## src/rtl/config_pkg.sv

```systemverilog
// Shared constants and op codes for the config screen tilemap (writer and renderer).
package config_pkg;

  localparam int CFG_TILE_BASE = 2048;
  localparam int CFG_COLS      = 40;
  localparam int CFG_ROWS      = 23;

  typedef enum logic [1:0] {
    CFG_OP_PUT   = 2'd0,
    CFG_OP_FILL  = 2'd1,
    CFG_OP_CLEAR = 2'd2,
    CFG_OP_RSVD  = 2'd3
  } cfg_op_t;

endpackage

```

## src/rtl/config_tilemap_writer.sv

```systemverilog
// Tilemap write engine: takes PUT/FILL/CLEAR commands and streams one RAM
// write per cycle over the clipped rectangle, row-major.
module config_tilemap_writer
  import config_pkg::*;
#(
  parameter int TILE_BASE = CFG_TILE_BASE,
  parameter int COLS      = CFG_COLS,
  parameter int ROWS      = CFG_ROWS
) (
  input  logic        clk_in,
  input  logic        rst_n_in,
  input  logic        cmd_valid_in,
  output logic        cmd_ready_out,
  input  logic [1:0]  cmd_op_in,
  input  logic [5:0]  cmd_x_in,
  input  logic [4:0]  cmd_y_in,
  input  logic [5:0]  cmd_w_in,
  input  logic [4:0]  cmd_h_in,
  input  logic [7:0]  cmd_tile_in,
  output logic [11:0] mem_addr_out,
  output logic        mem_we_out,
  output logic [7:0]  mem_din_out,
  output logic        busy_out,
  output logic        done_out
);

  typedef enum logic {IDLE, WRITE} state_t;

  state_t      state, state_nx;
  logic [5:0]  col, col_start;
  logic [4:0]  row;
  logic [6:0]  col_end;
  logic [5:0]  row_end;
  logic [11:0] row_base;

  cfg_op_t     op;
  logic [5:0]  rx, rw;
  logic [4:0]  ry, rh;
  logic [6:0]  x_end_raw, col_lim;
  logic [5:0]  y_end_raw, row_lim;
  logic [11:0] rb_init;
  logic        empty, accept, col_last, row_last;

  assign cmd_ready_out = (state == IDLE);
  assign accept        = cmd_valid_in && cmd_ready_out;
  // A write is in flight exactly when the write strobe is up.
  assign busy_out      = mem_we_out;

  // Region decode, clipping, first-row base address and next state.
  always_comb begin
    op = cfg_op_t'(cmd_op_in);
    rx = cmd_x_in;
    ry = cmd_y_in;
    rw = cmd_w_in;
    rh = cmd_h_in;
    case (op)
      CFG_OP_PUT:   begin rw = 6'd1; rh = 5'd1; end
      CFG_OP_CLEAR: begin rx = '0; ry = '0; rw = 6'(COLS); rh = 5'(ROWS); end
      CFG_OP_RSVD:  rw = '0;
      default:      ;
    endcase
    // Sums are one bit wider than the operands so they cannot wrap.
    x_end_raw = {1'b0, rx} + {1'b0, rw};
    y_end_raw = {1'b0, ry} + {1'b0, rh};
    col_lim   = (x_end_raw > 7'(COLS)) ? 7'(COLS) : x_end_raw;
    row_lim   = (y_end_raw > 6'(ROWS)) ? 6'(ROWS) : y_end_raw;
    empty     = ({1'b0, rx} >= 7'(COLS)) || ({1'b0, ry} >= 6'(ROWS)) ||
                (rw == '0) || (rh == '0);
    // row*40 as row*32 + row*8, no multiplier.
    rb_init   = 12'(TILE_BASE) + ({7'd0, ry} << 5) + ({7'd0, ry} << 3) + {6'd0, rx};
    col_last  = (({1'b0, col} + 7'd1) == col_end);
    row_last  = (({1'b0, row} + 6'd1) == row_end);

    state_nx = state;
    case (state)
      IDLE:  if (accept && !empty) state_nx = WRITE;
      WRITE: if (col_last && row_last) state_nx = IDLE;
      default: state_nx = IDLE;
    endcase
  end

  // FSM register, scan counters and registered RAM write port.
  always_ff @(posedge clk_in or negedge rst_n_in) begin
    if (!rst_n_in) begin
      state        <= IDLE;
      col          <= '0;
      col_start    <= '0;
      row          <= '0;
      col_end      <= '0;
      row_end      <= '0;
      row_base     <= '0;
      mem_addr_out <= '0;
      mem_we_out   <= 1'b0;
      mem_din_out  <= '0;
      done_out     <= 1'b0;
    end else begin
      state    <= state_nx;
      done_out <= 1'b0;
      case (state)
        IDLE: if (accept) begin
          if (empty) begin
            done_out <= 1'b1;
          end else begin
            col          <= rx;
            col_start    <= rx;
            row          <= ry;
            col_end      <= col_lim;
            row_end      <= row_lim;
            row_base     <= rb_init;
            mem_addr_out <= rb_init;
            mem_din_out  <= cmd_tile_in;
            mem_we_out   <= 1'b1;
          end
        end
        WRITE: begin
          if (!col_last) begin
            col          <= col + 6'd1;
            mem_addr_out <= mem_addr_out + 12'd1;
          end else if (!row_last) begin
            col          <= col_start;
            row          <= row + 5'd1;
            row_base     <= row_base + 12'(COLS);
            mem_addr_out <= row_base + 12'(COLS);
          end else begin
            mem_we_out <= 1'b0;
            done_out   <= 1'b1;
          end
        end
        default: ;
      endcase
    end
  end

endmodule

```

## config.mk

```make
export PLATFORM = asap7
export DESIGN_NAME = config_tilemap_writer
export DESIGN_NICKNAME = d
export VERILOG_FILES = /design/src/rtl/config_pkg.sv /design/src/rtl/config_tilemap_writer.sv
export SDC_FILE = /design/constraint.sdc
export NUM_CORES = 1
export LEC_CHECK = 0
export BUFFER_PORTS_ARGS = -buffer_cell BUFx4_ASAP7_75t_R
export CORE_MARGIN = 2.5
export CORE_UTILIZATION = 32
export CORNER = TC
export DETAILED_ROUTE_END_ITERATION = 10
export PLACE_DENSITY_LB_ADDON = 0.3
export SETUP_SLACK_MARGIN = 40.0
export SLEW_MARGIN = 20
export SYNTH_ARGS = -nofsm -noshare
export SYNTH_HDL_FRONTEND = slang
export SYNTH_SLANG_ARGS = --single-unit
```

## constraint.sdc

```tcl
# times in ps, capacitances in fF
create_clock -name clk_in -period 1450 [get_ports clk_in]
set_input_delay 362.5 -clock clk_in [delete_from_list [all_inputs] [get_ports clk_in]]
set_output_delay 362.5 -clock clk_in [all_outputs]
set_load 1 [all_outputs]
```

Yosys cells after proc, flatten, opt, wreduce, memory -nomap -nowiden
Cells that the tools add are included.
Widths: inputs -> output; s select.
{ "totals": {"ff_bits": 65, "in_bits": 35, "output_inout_bits": 24, "wordCells": 88} }
{ "op_classes": {"addsub": 11, "magnitude_cmp": 4, "eq_ne": 10, "n_mux": 36, "n_bitwise": 2, "reduce_logical": 14} }
{ "op_table": {"columns": ["operator", "n"], "rows": [
  ["$mux 12", 5],
  ["$pmux 12 s2", 2],
  ["$mux 6", 6],
  ["$mux 5", 5],
  ["$pmux 5 s2", 2],
  ["$pmux 6 s3", 1],
  ["$add 12x1->12 const B", 1],
  ["$add 12x10->12 const A", 1],
  ["$add 12x6->12", 1],
  ["$add 12x6->12 const B", 1],
  ["$add 12x8->12", 1],
  ["$pmux 6 s2", 1],
  ["$mux 1", 10],
  ["$reduce_and 4->1", 2],
  ["$add 6x1->7 const B", 1],
  ["$add 6x6->7", 1],
  ["$eq 7x7->1", 1],
  ["$gt 7x6->1 const B", 1],
  ["$mux 7", 1],
  ["$add 5x1->6 const B", 1],
  ["$add 5x5->6", 1],
  ["$add 6x1->6 const B", 1],
  ["$eq 6x6->1", 1],
  ["$ge 6x6->1 const B", 1],
  ["16 further kinds", 28]
]} }

Longest topological paths before layout
Gate-level depths: netlist of the first run.
{ "logic_depth": {"word_depth": 10, "ltp_mapped": 14, "mapped_depth_nobuf": 13} }

Worst setup path before layout of the first run
No wires, ideal clock.
{ "synth_timing": {"path_kind": "input to register", "startpoint": "input port cmd_op_in[1]", "endpoint": "register col_end[3]", "setup_time_ps": 18.8, "arrival_ps": 757.5, "required_time_ps": 1431.2, "path_slack_ps": 673.7, "stages": 14, "path_buffers": 1, "path_cell_list": "BUFx2 -> INVx1 -> OA21x2 -> AND2x2 -> INVx1 -> FAx1 -> AO21x1 -> AO32x1 -> NAND2x1 -> FAx1 -> FAx1 -> NAND2x1 -> OA21x2 -> OA21x2"} }
{ "synth_via": {"elab_chain_cells": 8, "word_cells_on_any_way": 19, "cone_classes": "1 x add/sub; 3 x order compare; 2 x eq/ne; 5 x mux; 1 x bitwise; 7 x reduce/logical"} }
{ "synth_lines": {"columns": ["item", "line_no", "source"], "rows": [
  ["start, declared", "config_tilemap_writer.sv:14", "input logic [1:0] cmd_op_in,"],
  ["branches (longest 8 deep; another with $add 6x6->7)", null, null],
  ["end signal, assigned", "config_tilemap_writer.sv:107", "col_end <= col_lim;"],
  ["end, declared", "config_tilemap_writer.sv:32", "logic [6:0] col_end;"]
]} }
Parallel ways; which one is timed is not known.
A chain may end at the register's enable or synchronous reset.

Final worst setup path of the first run
{ "layout_timing": {"startpoint": "input port cmd_op_in[0]", "endpoint": "register col_end[3]"} }
The elaborated chain is that of the path after synthesis.

==> results of run 1 <==
[cells by family (layout without fill, tap and decap cells)]
logic type / count (synthesis) / in the layout / share of synthesized area
AOI/OAI and AO/OA: 172 / 172 / 0.264
and+or+nand+nor: 171 / 171 / 0.216
buffers and inverters: 110 / 151 / 0.0852
DFF: 63 / 63 / 0.324
xor gates and xnor gates: 38 / 38 / 0.0830
adders and majority gates: 11 / 11 / 0.0265
other: 1 / 63 / 0.000594
[sequential cells by signal, summed over array words and instances, names as in the netlist]
signal        cells
row_base         12
mem_addr_out     12
col_start         6
row               5
mem_din_out       8
busy_out          1
col_end           6
row_end           5
state             1
done_out          1
col               6
[power groups by stage]
stage	Sequential [W]	Clock, W	Combinational (W)
floorplan	0.0000352	0	0.0000145
global placement	0.0000352	0	0.0000194
detailed placement	0.0000352	0	0.0000195
CTS	0.0000341	0.0000410	0.0000195
global route	0.0000341	0.0000427	0.0000206
finish	0.0000341	0.0000402	0.0000195
[through the flow]
stage / utilization / cells / total power, W / setup WS (ps)
4_1_cts: 0.376 / 777 / 0.0000946 / 628
6_report: 0.377 / 779 / 0.0000939 / 628
5_1_grt: 0.377 / 779 / 0.0000973 / 605
3_5_place_dp: 0.368 / 761 / 0.0000547 / 561
2_1_floorplan: - / 628 / 0.0000497 / 674
3_3_place_gp: 0.368 / 761 / 0.0000546 / 576
[how the worst min path moves through the flow]
stage / from / to / slack, ps / cells past startpoint
2_1_floorplan: row_end[4] / row_end[4] / 56 / 1
3_3_place_gp: row_end[4] / row_end[4] / 58 / 1
3_5_place_dp: row_end[0] / row_end[0] / 59 / 1
4_1_cts: row_end[4] / row_end[4] / 58 / 1
5_1_grt: row_end[0] / row_end[0] / 60 / 1
6_report: row_end[4] / row_end[4] / 58 / 1
[layer usage]
| layer | up-vias | share of wire |
|---|---|---|
| M2 | 3153 | 0.38 |
| M5 | 0 | 0.015 |
| M3 | 320 | 0.47 |
| M4 | 31 | 0.14 |
| M7 | - | 0 |
| M1 | 2064 | - |
| M6 | 0 | 0 |
[cells in the mapped netlist (all sizes together) (2+ instances only)]
cell,count
XNOR2,28
AND2,34
OAI21,14
OA21,26
OA31,5
MAJ,4
OR5,4
NAND2,33
AO22,3
AOI211,2
AO221,6
DFFASRHQN,63
XOR2,10
INV,73
OA211,15
AO21,62
AND3,34
NOR3,3
NOR2,12
AO32,6
NAND3,4
AOI21,13
BUF,37
OAI22,7
OR2,9
OA22,2
FA,7
AND4,6
AOI22,8
OR3,21
OR4,11
[critical path: stages]
cell and delay, ps:
BUFx4 34, INVx1 35, NAND2x1 66, NAND2x1 53, FAx1 44, AO21x1 33
AO32x1 32, NAND2x1 17, FAx1 24, FAx1 74, NAND2x1 28, OA21x2 33
OA21x2 25
[area by class of cell]
cell class                      count  area [µm²]
Clock buffer                       12        1.47
Sequential cell                    63        23.9
Timing Repair Buffer               62        6.39
Tie cell                           63        2.76
Inverter                           73        3.22
Multi-Input combinational cell    392        43.4
Fill cell                        1091         140
Clock inverter                      4       0.321
Tap cell                          110        3.21
==> impl_metrics.tcl, run 1 <==
set metrics [dict create \
    num-nets-final 706 \
    die_w_um 20.2 \
    ys.flop_type "DFFASRHQNx1" \
    netlist_instances 566 \
    worst_setup_path_end_kind "flip-flop" \
    clk_latency_ps 64 \
    tightest_slew_ps 202 \
    max-vdd-ir-drop_uv 296 \
    grt_overflow 0 \
    synth_largest_area_cell "DFFASRHQNx1" \
    powerDensity_nw_per_um2 1110 \
    setup_tns_ps 0 \
    synth_area_um2 73.6 \
    cts_sinks 63 \
    synth.distinct_cells 41 \
    globalplace.congestion 0.558 \
    cts_hold_buffers 0 \
    async_flop_share 1.00 \
    cap_violations 0 \
    row_count 55 \
    cts-htree-levels 3 \
    power_leakage_nw 76.4 \
    max_slew_margin 0.369 \
    synth-seq-cells 63 \
    p_int_w 0.0000627 \
    reg2reg_from "col[0]" \
    rsz0062_at_grt "no" \
    worstSetupStartpointType "input pin" \
    switching_share 0.331 \
    min_period_ps 822 \
    root_buffer "BUFx4" \
    antenna_left 0 \
    grtUsagem4 0.0349 \
    post_cts.repair.setup_buffers 0 \
    cp-startpoint "cmd_op_in[0]" \
    dr_wl_m3_um 826 \
    path_max_fanout 22 \
    worst_hold_path_type "flip-flop to flip-flop" \
    power.switching_w 0.0000311 \
    synth_top_area_share 0.324 \
    cts_buffers 9 \
    grt_pass1_wl_um 2750 \
    die-area_um2 407 \
    dp_hpwl_um 1320 \
    p_seq_frac 0.363 \
    crit_arrival_ps 868 \
    ff2ff_path_depth 8 \
    synth.avg_cell_area_um2 0.130 \
    clockBufferDepth 2 \
    dr_wl_m4_um 251 \
    rrSetupSlack_ps 931 \
    drive_gt1_frac 0.320 \
    drv_slew 0 \
    dpl_cell_area_um2 82.6 \
    placeableCoreArea_um2 225 \
    grt_usage 0.0524 \
    first_pass_iters 4 \
    grt_start_max_net_pins 64 \
    finalSetupViolations 0 \
    yosysSeqAreaShare 0.324 \
    routedWlPerCell_um 2.28 \
    fin_skew_ps 3.97 \
    final_common_cell "INVx1" \
    critical_path_class "input pin to flip-flop" \
    path_clk_slew_ps 22 \
    grt_busiest_layer "M2" \
    fmax_mhz 1220 \
    drt-total-wl_um 1770 \
    critPathRequiredTime_ps 1496 \
    yosysWarnings 1 \
    hold_viol 0 \
    r2r_end "col[5]" \
    routed_via_density 7.15 \
    holdWs_ps 57.7 \
    wl_m2_um 669 \
    drc 0 \
    drt_iter0_drc 185 \
    design_area_um2 84.7 \
    synthTopCellsByArea "DFFASRHQNx1, AO21x1, XNOR2x2, INVx1, AND3x1" \
    pwr-share-comb 0.208 \
    io_pins 59 \
    outcome "completed" \
    critPathCapture "col_end[3]" \
    dieHeight_um 20.2 \
    n_antenna_cell 0 \
    m2_usage 0.116 \
    area_growth_pct 15.0 \
    numPortBuffers 58 \
    clock_power_share 0.429 \
    period_share 0.567 \
    cts_resized 0 \
    start_util 0.328 \
    first_global_vias 5042 \
    layout_common_cells "INVx1, BUFx4, DFFASRHQNx1, TIEHIx1, AO21x1" \
    use_m3 0.0977 \
    vias 5568 \
    cts_tree "done" \
]
(Power assumes the default switching activity.)
==> inputs of run 2 (changes only) <==
Settings changed: ABC_AREA from default to 1.
Clock period 1450 ps to 809 ps, I/O delays scaled along.
==> impl_metrics.tcl, run 2 <==
set metrics [dict create \
    dpl_cell_area_um2 90.1 \
    row_count 58 \
    num-fill-cells 1266 \
    n_antenna_cell 0 \
    period_share 0.716 \
    grt_pass1_wl_um 2680 \
    netlist_instances 633 \
    routedWlPerCell_um 1.96 \
    cp_slowest_cell "FAx1" \
    path_cells "BUFx4 -> INVx5 -> NAND2x2 -> NAND2x1 -> OR2x2 -> FAx1 -> OAI21x1 -> AO32x1 -> FAx1 -> FAx1 -> AND2x2 -> AO21x1 -> AO22x1" \
    top_regs "mem_addr_out x12, row_base x12, mem_din_out x8" \
    grt_start_max_net_pins 64 \
    cts_tree "done" \
    synthTopCellsByArea "DFFASRHQNx1, AOI21x1, OAI21x1, NAND2x1, NOR2x1" \
    path_max_fanout 15 \
    worstSetupStartpointType "input pin" \
    wl_m2_um 753 \
    vias 5496 \
    num-nets-final 782 \
    path_clk_slew_ps 21 \
    die_w_um 20.9 \
    globalplace.congestion 0.542 \
    max_slew_margin 0.429 \
    ys.flop_type "DFFASRHQNx1" \
    io_pins 59 \
    finalSetupViolations 0 \
    critical_path_class "input pin to flip-flop" \
    grt_usage 0.0476 \
    rsz0062_at_grt "no" \
    cts_buffers 9 \
    slowest_delay_ps 50 \
    cts_resized 0 \
    drv_slew 0 \
    min_period_ps 579 \
    first_pass_iters 3 \
    dr_wl_m3_um 736 \
    dp_hpwl_um 1340 \
    placeableCoreArea_um2 248 \
    worst_setup_path_end_kind "flip-flop" \
    synth.distinct_cells 38 \
    start_util 0.325 \
    critPathRequiredTime_ps 855 \
    outcome "completed" \
    drive_gt1_frac 0.244 \
    worst_hold_path_type "flip-flop to flip-flop" \
    cap_violations 0 \
    layout_common_cells "INVx1, NAND2x1, BUFx4" \
    synth_largest_area_cell "DFFASRHQNx1" \
    root_buffer "BUFx4" \
    dieHeight_um 20.9 \
    synth-seq-cells 63 \
    async_flop_share 1.00 \
    numPortBuffers 58 \
    synth.avg_cell_area_um2 0.127 \
    drc 0 \
    setup_tns_ps 0 \
    cts_hold_buffers 0 \
    dr_wl_m4_um 154 \
    placed_cells_incl_taps 845 \
    fin_skew_ps 3.81 \
    cpMostUsedCell "FAx1" \
    finalNonFillerCells 861 \
    grt_overflow 0 \
    tightest_slew_ps 183 \
    first_global_vias 4948 \
    area_growth_pct 14.1 \
    synth_top_area_share 0.297 \
    post_cts.repair.setup_buffers 0 \
    max-vdd-ir-drop_uv 2330 \
    drt-total-wl_um 1690 \
    die-area_um2 435 \
    routed_via_density 6.38 \
    yosysWarnings 1 \
    cts-htree-levels 3 \
    hold_viol 0 \
    holdWs_ps 58.7 \
    cts_sinks 63 \
    clockBufferDepth 2 \
    final_common_cell "INVx1" \
    design_area_um2 91.9 \
    ys_top_cells_by_count "INVx1, NAND2x1, DFFASRHQNx1, NOR2x1, AOI21x1" \
    fmax_mhz 1730 \
    yosysMostFrequentCell "INVx1" \
    powerDensity_nw_per_um2 6940 \
    drt_iter0_drc 79 \
    yosysSeqAreaShare 0.297 \
    crit_arrival_ps 625 \
    antenna_left 0 \
    clk_latency_ps 64 \
    synth_area_um2 80.5 \
    power_leakage_nw 62.9 \
]
-- run 2: where the power goes --
part	switching, W	internal, W	leakage (nW)
Clock	0.0000360	0.0000364	2.26
Combinational	0.000186	0.000173	49.7
Sequential	0.0000539	0.000153	10.9
Total	0.000276	0.000362	62.9
-- run 2: path summary, 6_finish.rpt --
| kind | cells after the start | startpoint | to | slack (ps) |
|---|---|---|---|---|
| worst max-delay path | 13 | cmd_op_in[0] | col_end[2] | 230 |
| worst min-delay path | 1 | row_base[11] | row_base[11] | 59 |
| worst max register to register | 10 | col[0] | row_base[10] | 278 |
| worst min register to register | 1 | row_base[11] | row_base[11] | 59 |
| max in group asynchronous | 1 | rst_n_in | row_base[8] | 597 |
| min in group asynchronous | 1 | rst_n_in | mem_din_out[6] | 161 |
-- run 2: logic make-up (layout without fill, tap and decap cells) --
group,count (synthesis),count (layout),synth area share
buf+inv,123,173,0.0891
other cells,1,63,0.000543
xor+xnor,25,25,0.0498
fa+ha+maj,7,7,0.0177
simple gates,237,237,0.298
flops,63,63,0.297
compound gates,177,177,0.248
-- run 2: critical path: cells and delay by family --
kind | cells | cell delay, ps
simple gates | 4 | 141
fa+ha+maj | 3 | 127
compound gates | 4 | 103
buf+inv | 2 | 47
-- run 2: stage by stage --
stage	utilization	total power (W)	setup WS (ps)
finish	0.371	0.000638	230
global route	0.371	0.000668	213
CTS	0.371	0.000643	231
detailed placement	0.364	0.000572	159
global placement	0.364	0.000570	165
floorplan	-	0.000515	201
-- run 2: cell type report --
| type | instances | area (µm²) | share of cell area |
|---|---|---|---|
| clock buffer | 12 | 1.50 | 0.0163 |
| clock inverter | 4 | 0.306 | 0.00333 |
| inverter | 95 | 4.36 | 0.0474 |
| multi-input combinational | 446 | 49.4 | 0.538 |
| sequential | 63 | 23.9 | 0.260 |
| tap | 116 | 3.38 | 0.0368 |
| tie | 63 | 2.76 | 0.0300 |
| timing repair buffer | 62 | 6.27 | 0.0682 |
-- run 2: metal layers --
metal | vias up | part of all wire | global-route usage
M1 | 2167 | - | -
M2 | 3071 | 0.45 | 0.122
M3 | 220 | 0.44 | 0.0821
M4 | 38 | 0.091 | 0.0171
M5 | 0 | 0.024 | 0.0131
M6 | 0 | 0 | 0
M7 | - | 0 | 0
==> inputs of run 3 (changes only) <==
Clock period 809 ps to 530 ps, I/O delays scaled along.
==> impl_metrics.tcl, run 3 (same netlist as run 2, synthesis figures left out) <==
set metrics [dict create \
    outcome "completed" \
    die-area_um2 435 \
    power_leakage_nw 64.6 \
    fmax_mhz 2200 \
    first_pass_iters 4 \
    final_common_cell "INVx1" \
    hp-start "row_base[11]" \
    period_share 0.858 \
    clockBufferDepth 2 \
    num-nets-final 793 \
    max-vdd-ir-drop_uv 3110 \
    numPortBuffers 58 \
    layout_common_cells "INVx1, NAND2x1, BUFx4" \
    m2_usage 0.122 \
    clk_latency_ps 64 \
    die_w_um 20.9 \
    dp_hpwl_um 1350 \
    r2r_end "mem_addr_out[0]" \
    worst_hold_path_type "flip-flop to flip-flop" \
    setup_tns_ps 0 \
    use_m3 0.0775 \
    min_path_cells 1 \
    drt_iter0_drc 116 \
    grtUsagem4 0.0180 \
    cp-startpoint "col[0]" \
    fin_skew_ps 4.52 \
    cts_resized 0 \
    grt_pass1_wl_um 2640 \
    grt_start_max_net_pins 64 \
    area_growth_pct 15.2 \
    cap_violations 0 \
    worst_setup_path_end_kind "flip-flop" \
    cts_hold_buffers 0 \
    max_slew_margin 0.424 \
    n_antenna_cell 0 \
    grt_overflow 0 \
    min_period_ps 455 \
    grt_usage 0.0473 \
    finalSetupViolations 0 \
    critPathRequiredTime_ps 577 \
    grt_busiest_layer "M2" \
    cts_sinks 63 \
    slowest_delay_ps 95 \
    hold_viol 0 \
    crit_family "simple AND/OR/NAND/NOR gates" \
    ff2ff_path_depth 12 \
    drc 0 \
    dieHeight_um 20.9 \
    start_util 0.325 \
    critical_path_class "flip-flop to flip-flop" \
    row_count 58 \
    routedWlPerCell_um 1.92 \
    placeableCoreArea_um2 248 \
    root_buffer "BUFx4" \
    post_cts.repair.setup_buffers 0 \
    path_max_fanout 12 \
    rrSetupSlack_ps 75 \
    tightest_slew_ps 184 \
    drt-total-wl_um 1680 \
    rsz0062_at_grt "no" \
    finalNonFillerCells 871 \
    cts_buffers 9 \
    drive_gt1_frac 0.256 \
    hold-path-endpoint "row_base[11]" \
    worstSetupStartpointType "flip-flop" \
    first_global_vias 4882 \
    io_pins 59 \
    cp_slowest_cell "DFFASRHQNx1" \
    top_regs "mem_addr_out x12, row_base x12, mem_din_out x8" \
    cts_tree "done" \
    powerDensity_nw_per_um2 10400 \
    path_clk_slew_ps 22 \
    reg2reg_from "col[0]" \
    crit_buf_inv 2 \
    drv_slew 0 \
    globalplace.congestion 0.535 \
    antenna_left 0 \
    path_cells "BUFx3 -> XNOR2x2 -> NOR2x1 -> OAI21x1 -> NOR2x1 -> NAND3x1 -> NOR2x2 -> NAND2x2 -> AOI21x1 -> BUFx3 -> NAND2x1 -> OA21x2" \
    vias 5504 \
    cts-htree-levels 3 \
    routed_via_density 6.32 \
    placed_cells_incl_taps 856 \
    crit_arrival_ps 502 \
]
## run 3: metrics by stage
stage / hold WS [ps] / cell area [µm²] / utilization / total power, W / worst slack, ps
finish: 59.2 / 92.8 / 0.374 / 0.000965 / 75.3
CTS: 59.9 / 92.8 / 0.374 / 0.000973 / 73.4
floorplan: 57.8 / 83.5 / - / 0.000786 / -6.79
detailed placement: 60.5 / 91.3 / 0.368 / 0.000877 / 15.4
global placement: 60.1 / 91.3 / 0.368 / 0.000875 / 21.2
global route: 60.8 / 92.8 / 0.374 / 0.00101 / 57.2
## run 3: how the worst max path moves through the flow
stage               depth (start not counted)              end  slack (ps)
floorplan                                  14       col_end[3]          -7
global placement                           13       col_end[3]          21
CTS                                        12  mem_addr_out[0]          73
finish                                     12  mem_addr_out[0]          75
detailed placement                         13       col_end[3]          15
global route                               12           col[2]          57
## run 3: worst reg2reg max path: stages, from the launching register on
cell	delay, ps
DFFASRHQNx1	95
BUFx3	45
XNOR2x2	36
NOR2x1	13
OAI21x1	16
NOR2x1	17
NAND3x1	27
NOR2x2	42
NAND2x2	31
AOI21x1	29
BUFx3	46
NAND2x1	18
OA21x2	24
## run 3: area by class of cell
class,instances,area (µm²)
tie cells,63,2.76
flip-flops and latches,63,23.9
well taps,116,3.38
repair buffers,73,7.35
inverters,95,4.40
fillers,1285,155
clock inverters,5,0.394
clock buffers,10,1.12
multi-input cells,446,49.5
## run 3: where the power goes
part           switching [W]  leakage (nW)  total (W)  internal [W]
registers          0.0000810          10.9   0.000315      0.000234
logic               0.000284          51.8   0.000553      0.000268
clock network      0.0000547          1.82  0.0000970     0.0000423
total               0.000420          64.6   0.000965      0.000545
## run 3: routing by layer
layer / wire length (µm) / vias to the layer above
M7: 0 / -
M6: 0 / 0
M5: 44 / 2
M4: 176 / 33
M3: 692 / 236
M2: 761 / 3045
M1: - / 2188
